==> config.mk <==
export PLATFORM = ihp-sg13g2
export DESIGN_NAME = elastic_pipe
export DESIGN_NICKNAME = d
export VERILOG_FILES = /design/src/rtl/elastic_pipe.sv
export SDC_FILE = /design/constraint.sdc
export NUM_CORES = 1
export LEC_CHECK = 0
export BUFFER_PORTS_ARGS = -buffer_cell sg13g2_buf_4
export CORE_MARGIN = 20
export CORE_UTILIZATION = 39
export DETAILED_ROUTE_END_ITERATION = 8
export HOLD_SLACK_MARGIN = 0.15
export PLACE_DENSITY = 0.62
export SETUP_SLACK_MARGIN = 0.3
export SLEW_MARGIN = 20
export SYNTH_ARGS = -nofsm -noshare
export SYNTH_HDL_FRONTEND = slang
export SYNTH_SLANG_ARGS = --single-unit
==> constraint.sdc <==
create_clock -name aclk -period 2.24 [get_ports aclk]
set_input_delay 0.448 -clock aclk [delete_from_list [all_inputs] [get_ports aclk]]
set_output_delay 0.448 -clock aclk [all_outputs]
set_load 0.02 [all_outputs]
==> src/rtl/elastic_pipe.sv <==
// Elastic register chain of STAGES valid/ready slots; STAGES cycles input to output, 1 payload/cycle.
// Backpressure ripples combinationally through full slots; stall freezes everything, flush kills masked slots.
module elastic_pipe #(
  parameter int WIDTH  = 32,
  parameter int STAGES = 3,
  parameter int PERF_W = 16,
  localparam int OCC_W = $clog2(STAGES + 1)
) (
  input  logic              aclk,
  input  logic              aresetn,
  input  logic              in_valid,
  output logic              in_ready,
  input  logic [WIDTH-1:0]  in_data,
  output logic              out_valid,
  input  logic              out_ready,
  output logic [WIDTH-1:0]  out_data,
  input  logic              stall,
  input  logic              flush,
  input  logic [STAGES-1:0] flush_mask,
  output logic [OCC_W-1:0]  occupancy,
  output logic [PERF_W-1:0] stall_cnt,
  output logic [PERF_W-1:0] bubble_cnt
);

  generate
    if (STAGES < 1 || STAGES > 8) begin : g_bad_stages
      $error("elastic_pipe: STAGES must be in 1..8");
    end
  endgenerate

  logic [STAGES-1:0] v;
  logic [STAGES-1:0] v_nxt;
  logic [STAGES-1:0] xin;
  logic [STAGES:0]   rdy;
  logic [WIDTH-1:0]  d [STAGES];

  // A slot is ready if it, or any slot downstream of it, is empty.
  always_comb begin
    rdy = '0;
    rdy[STAGES] = out_ready;
    for (int k = STAGES - 1; k >= 0; k--) begin
      rdy[k] = !v[k] || rdy[k+1];
    end
  end

  assign in_ready  = rdy[0] && !stall;
  assign out_valid = v[STAGES-1] && !stall;
  assign out_data  = d[STAGES-1];

  always_comb begin
    xin    = '0;
    v_nxt  = v;
    xin[0] = in_valid && in_ready;
    for (int k = 1; k < STAGES; k++) begin
      xin[k] = v[k-1] && rdy[k] && !stall;
    end
    for (int k = 0; k < STAGES; k++) begin
      if (flush && flush_mask[k]) begin
        v_nxt[k] = 1'b0;
      end else if (xin[k]) begin
        v_nxt[k] = 1'b1;
      end else if (rdy[k+1] && !stall) begin
        v_nxt[k] = 1'b0;
      end
    end
  end

  always_ff @(posedge aclk or negedge aresetn) begin
    if (!aresetn) begin
      v <= '0;
      for (int k = 0; k < STAGES; k++) begin
        d[k] <= '0;
      end
    end else begin
      v <= v_nxt;
      if (xin[0]) begin
        d[0] <= in_data;
      end
      for (int k = 1; k < STAGES; k++) begin
        if (xin[k]) begin
          d[k] <= d[k-1];
        end
      end
    end
  end

  always_comb begin
    occupancy = '0;
    for (int k = 0; k < STAGES; k++) begin
      occupancy = occupancy + OCC_W'(v[k]);
    end
  end

  // Saturating counters: hold at all-ones rather than wrap.
  always_ff @(posedge aclk or negedge aresetn) begin
    if (!aresetn) begin
      stall_cnt  <= '0;
      bubble_cnt <= '0;
    end else begin
      if (stall && !(&stall_cnt)) begin
        stall_cnt <= stall_cnt + PERF_W'(1);
      end
      if (out_ready && !v[STAGES-1] && !stall && !(&bubble_cnt)) begin
        bubble_cnt <= bubble_cnt + PERF_W'(1);
      end
    end
  end

endmodule
---- After elaboration in Yosys (flattened, before gate mapping) ----
Cells that the tools add are included.
storage, ports and cells
  register bits after elaboration ......... 131
  logic and storage cells ................. 52
operators by class
  add/subtract/negate cells ............... 4
  mux-type cells .......................... 9
  reduce and logical (&&, ||, !) cells .... 31
operator list
  cell                   number
  $add 16x1->16 const B  2
  $reduce_and 16->1      2
  $logic_and 1x1->1      17
  $mux 1                 9
  $reduce_bool 3->1      3
  $logic_not 1->1        6
  $logic_or 1x1->1       3
  $add 1x1->2            1
  $add 2x1->2            1

---- Longest topological paths before layout ----
Gate-level depths: netlist of run 1.
  depth after elaboration ................. 8
  mapped depth ............................ 6
  gate-level depth less buffers ........... 4

---- Worst setup path before layout of run 1 ----
No wires, ideal clock.
  path type ............................... input to register
  from .................................... input port stall
  to ...................................... register bubble_cnt[14]
  library setup time ...................... 0.122 ns
  data arrival time ....................... 1.241 ns
  path slack .............................. 0.876 ns
  stages on the path ...................... 4
  buffers on the path ..................... 0
  path through ............................ nand2b_1 > nor4_2 > and3_1 > mux2_1
on the way
  longest elaborated chain between the ends .. 3
ends and longest elaborated chain
  what                            line  text
  start: declaration              17    input logic stall,
  $logic_not 1->1                 103   if (out_ready && !v[STAGES-1] && !stall && !(&bubble_cnt)) begin
  $logic_and 1x1->1 (2 in a row)  103
  end signal: assignment          104   bubble_cnt <= bubble_cnt + PERF_W'(1);
  end: declaration                22    output logic [PERF_W-1:0] bubble_cnt
Every way passes these cells.
A chain may end at the register's enable or synchronous reset.

---- Worst setup path after layout of run 1 ----
  from .................................... register v[2]
  to ...................................... output port in_ready
on the way
  longest elaborated chain between the ends .. 5
ends and longest elaborated chain
  what                           line  text
  start: declaration             31    logic [STAGES-1:0] v;
  start signal: assignment       75    v <= v_nxt;
  $logic_not 1->1                42    rdy[k] = !v[k] || rdy[k+1];
  $logic_or 1x1->1 (3 in a row)  42
  $logic_and 1x1->1              46    assign in_ready = rdy[0] && !stall;
  end: declaration               12    output logic in_ready,
Every way passes these cells.

==> results of run 1 <==
[worst max-delay path: stages (launching register included)]
cell	delay, ns
dfrbpq_1	0.24
nor2b_1	0.18
and2_1	0.15
a21oi_1	0.09
buf_4	0.10
[path summary, 6_finish.rpt]
kind,from,end,slack [ns],cells past startpoint
min in group asynchronous,aresetn,out_data[13],0.29,1
max reg2reg,v[2],d[55],0.85,5
max in group asynchronous,aresetn,stall_cnt[11],1.30,4
min,flush_mask[2],v[2],0.23,2
min reg2reg,bubble_cnt[12],bubble_cnt[12],0.30,1
max,v[2],in_ready,0.67,4
[area by class of cell]
class | count | area (sq um)
clock buffer | 49 | 1504
inverter | 5 | 27.22
timing repair buffer | 148 | 1865
clock inverter | 3 | 16.33
multi-input combinational | 231 | 3079
sequential | 131 | 6418
fill | 1290 | 11640
[synth_stat cells]
cell and number:
buf_1 39, nand2b_1 8, xor2_1 3, a21o_1 4
buf_2 6, or4_1 1, inv_1 5, a21oi_1 26
or2_1 3, nand4_1 6, nand2_1 8, and3_1 2
mux2_1 100, o21ai_1 4, xnor2_1 8, and2_1 10
nor3_1 7, nor2b_2 1, nor4_2 1, nor2_1 19
nor2b_1 5, dfrbpq_1 131, a22oi_1 2, nand3_1 9
nor4_1 4
[power by group]
group          switching, mW  internal [mW]
Combinational          0.543          0.743
Clock                  0.846           2.12
Sequential             0.301           4.05
[per-layer routing]
layer,global-route usage [%],routed length (um),vias up
Metal1,-,-,1826
Metal2,14.27,8835,1559
Metal3,10.32,8336,22
Metal4,0,67,0
Metal5,0,0,-
[cell usage in the layout, fill, tap and decap left out, types with 9 or more instances in the layout]
cell type,instances
a21oi_1,26
and2_1,10
buf_1,36
buf_16,16
buf_4,108
buf_8,33
dfrbpq_1,131
mux2_1,100
nand3_1,9
nor2_1,19
[through the flow]
step	util, %	cells	hold slack [ns]	worst slack [ns]	area, sq um
finish	52.59	567	0.2307	0.6722	12910
global route	52.59	567	0.2236	0.5938	12910
CTS	52.59	567	0.2158	0.6666	12910
detailed placement	46.39	515	0.2912	0.5840	11390
global placement	46.39	515	0.2843	0.6073	11390
floorplan	-	412	0.2970	0.8764	9861
[cells by family (layout without fill, tap and decap cells)]
group | after synthesis | in the layout
xor+xnor | 11 | 11
buf+inv | 50 | 205
compound gates | 36 | 36
mux | 100 | 100
simple gates | 84 | 84
flops | 131 | 131
[registers in the layout, indices dropped and copies added (netlist names)]
name / count
out_data: 32
d: 64
v: 3
stall_cnt: 16
bubble_cnt: 16
==> flow_summary.toml, run 1 <==
[sta]
slew_violations = 0
timing.final.crit_share_pct = 69.99
hold_viol_final = 0
rsz0062_at_grt = "false"
tns_ns = 0
drv_fanout = 1
setup_viol = 0
maxSlewHeadroom_pct = 87.77
max_freq_mhz = 637.8
fin_crit_ns = 1.568
tightest_slew_ns = 0.3066
finalClockSkew_ns = 0.005113

[logic_synthesis]
yosys_warnings = 1
ys_seq_area_share_pct = 65.08
yosys-top-cells-area = "dfrbpq_1 65%, mux2_1 18%, buf_1 2.9%"
synthDistinctLibCells = 25
syn_nets = 453
synth_xor_area_share_pct = 1.619
synth_comb_area_leader = "multiplexers"
synth-simple-area-share_pct = 7.709
ys_seq_elements = 131
synth.cell_area_sq_um = 9861
syn_inst = 412
synthMuxAreaShare_pct = 18.40
synth_top_cell_by_area = "dfrbpq_1"
synth-compound-area-share_pct = 3.495
synth_top_area_share_pct = 65.08
syn_avg_cell_area_sq_um = 23.94

[critical_path]
endpoint_kind = "output pin"
critPathMaxFanout = 7
cp.arrival_ns = 1.12
crit_required_ns = 1.79
critPathKind = "reg -> out"
timing.critical_path.from_type = "flip-flop"

[finish]
final_nets = 607
area_growth_pct = 30.91
drive_gt1_share_pct = 28.75
diodes = 0

[floorplanning]
tap_cells = 0
initial_core_util_pct = 40.17
pin_count = 109
fp.coreArea_sq_um = 24550
rows = 41
dieWidth_um = 199.0
dieArea_sq_um = 39610
die_h_um = 199.0

[place]
gp_congestion = 0.5264
port_buffers = 108
place_hpwl_um = 12980

[clock_network]
root_buffer = "buf_8"
cts-htree-levels = 5
hold_buffers = 0
clock_sinks = 131
cts_tree = "built"
path_clk_slew_ns = 0.03
cts.path.max_buffers = 3
cts_buffers = 49
cts_resized = 0
worstSkewPairLatency_ns = 0.37
post-cts-setup-buffers = 0

[detailed_routing]
dr.first_iter.drc_count = 83
drt-wirelength-per-cell_um = 30.40
drt_pass1_iterations = 4
ant_nets = 0
vias = 3407
drt_wl_total_um = 17240
viasPerCell = 6.009
drcViolationCount = 0

[power_and_ir_drop]
vdd_drop_max_uv = 3977
leakagePower_nw = 844.0
pwr_density_cell_nw_per_um2 = 666.2
power_mw = 8.601

[status]
violations = "fanout limit"
status = "finished with violations"

[global_route]
gr-total-overflow = 0
grt_pass1_vias = 3860
grt_antenna_before_repair = 0
grt_pass1_wl_um = 26890
gr-usage-all-layers_pct = 6.044
grt_max_degree = 17

[job]
maxCapViolations = 0

[min_path]
hold_class = "in -> reg"
No activity file was read; power rests on OpenSTA's default activity.
==> run 2, diff against run 1 <==
- PLACE_DENSITY: 0.62 -> 0.64
- clock period: 2.24 -> 1.4 ns (I/O delays scaled with it)
==> run 2 against run 1 <==
The run still ends with fanout limit unresolved. Global-route usage is 0.25 points higher. Routed wire length is 9.6% higher. Largest cell class unchanged. Critical path depth is 1 higher. Clock-buffer cell count is 1 higher.
==> flow_summary.toml, run 2 (same netlist as run 1, synthesis figures left out) <==
[status]
status = "finished with violations"
violations = "fanout limit"

[floorplanning]
tap_cells = 0
dieArea_sq_um = 39610
fp.coreArea_sq_um = 24550
initial_core_util_pct = 40.17
dieWidth_um = 199.0
rows = 41
die_h_um = 199.0
pin_count = 109

[sta]
rsz0062_at_grt = "true"
maxSlewHeadroom_pct = 90.38
max_freq_mhz = 781.1
finalClockSkew_ns = 0.01392
whs_ns = 0.1979
tightest_slew_ns = 0.2412
hold_viol_final = 0
finalWorstSetupSlack_ns = 0.1197
tns_ns = 0
setup_viol = 0
timing.final.crit_share_pct = 91.45
drv_fanout = 1
slew_violations = 0
fin_crit_ns = 1.280

[clock_network]
path_clk_slew_ns = 0.02
cts_tree = "built"
worstSkewPairLatency_ns = 0.37
clock_sinks = 131
cts-htree-levels = 5
cts.path.max_buffers = 3
root_buffer = "buf_8"
cts_buffers = 49

[finish]
final_cell_mix = "112 x dfrbpq_1, 110 x buf_4, 100 x mux2_1"
fillCellCount = 1161
diodes = 0
area_growth_pct = 47.45
largest_reg_flops = 64
largest_register = "d"
final_common_cell = "dfrbpq_1"
drive_gt1_share_pct = 36.25
final_nets = 701

[global_route]
grt_antenna_before_repair = 0
grt_max_degree = 17
grt_pass1_vias = 4089
grt_pass1_wl_um = 28040
gr-usage-all-layers_pct = 6.297
gr-total-overflow = 0

[power_and_ir_drop]
leakagePower_nw = 782.9
p_switching_mw = 2.779
vdd_drop_max_uv = 11400
swShare_pct = 19.76
intPower_mw = 11.28
pwr-share-comb_pct = 16.6
seqPwrFrac_pct = 49.5
clockPowerShare_pct = 33.8
pwr_density_cell_nw_per_um2 = 967.1
power_mw = 14.06

[detailed_routing]
drcViolationCount = 0
drt_pass1_iterations = 4
dr_wl_metal3_um = 8543
drt_wl_total_um = 18890
drt-metal2-wl_um = 10200
dr.first_iter.drc_count = 134
vias = 3713
viasPerCell = 5.609
wl_metal4_um = 144
drt-wirelength-per-cell_um = 28.53
ant_nets = 0

[critical_path]
cp.arrival_ns = 1.00
timing.critical_path.from_type = "flip-flop"
endpoint_kind = "output pin"
critPathMaxFanout = 6
critPathKind = "reg -> out"
crit_required_ns = 1.12

[min_path]
hold_class = "in -> reg"

[place]
place_hpwl_um = 13190
preCtsSetupSlack_ns = 0.04099
gp_congestion = 0.5398
port_buffers = 108

[job]
maxCapViolations = 0
run 2: cell types whose count changed in the layout (fill, tap and decap cells not counted), moves of 13 or more:
cell           before  now
buf_1              36   54
buf_2               4   21
buf_8              33   46
dfrbpq_1          131  112
dfrbpq_2            0   19
dlygate4sd3_1       0   41
run 2: layer usage:
layer   vias to the layer above  GRT usage [%]  part of all wire, %
Metal5                        -              0                    0
Metal4                        0        0.05657                 0.76
Metal3                       28          10.53                   45
Metal2                     1655          15.10                   54
Metal1                     2030              -                    -
run 2: worst paths after layout:
kind | end | startpoint | slack [ns] | cells past startpoint
setup / recovery | out_valid | v[2] | 0.12 | 5
hold / removal | stall_cnt[0] | stall | 0.20 | 3
setup reg to reg | d[77] | v[2] | 0.24 | 9
hold reg to reg | bubble_cnt[12] | bubble_cnt[12] | 0.30 | 1
max in group asynchronous | stall_cnt[13] | aresetn | 0.44 | 4
min in group asynchronous | d[40] | aresetn | 0.51 | 2
run 2: area by class of cell:
| type | count | area [sq um] | share of cell area [%] |
|---|---|---|---|
| repair buffers | 242 | 3329 | 22.90 |
| flip-flops and latches | 131 | 6452 | 44.37 |
| clock buffers | 50 | 1511 | 10.39 |
| multi-input cells | 231 | 3204 | 22.04 |
| inverters | 5 | 27.22 | 0.1872 |
| clock inverters | 3 | 16.33 | 0.1123 |
run 2: what timing repair did:
| action | CTS | global route |
|---|---|---|
| pin swaps | 10 | 13 |
| hold endpoints to repair | 38 | 0 |
| hold buffers | 41 | 0 |
| setup endpoints to repair | 60 | 88 |
| setup buffers | 23 | 20 |
| gates resized for setup | 24 | 46 |
run 2: power by group through the flow:
stage | combinational (mW) | sequential [mW] | clock (mW)
finish | 2.34 | 6.96 | 4.76
global route | 2.52 | 7.06 | 5.02
CTS | 2.25 | 6.99 | 4.82
detailed placement | 2.11 | 7.02 | 0
global placement | 2.08 | 6.99 | 0
floorplan | 1.16 | 6.92 | 0
run 2: critical path: stages, from the launching register on:
cell,delay (ns)
dfrbpq_2,0.19
buf_8,0.07
buf_2,0.08
buf_8,0.08
nor2b_2,0.10
buf_4,0.11
run 2: per-stage QoR:
step	utilization (%)	instance area, sq um	instances
final	59.23	14540	662
after global routing	59.23	14540	662
after global placement	47.15	11570	525
after floorplan	-	9945	412
after detailed placement	47.15	11570	525
after CTS	57.29	14070	642
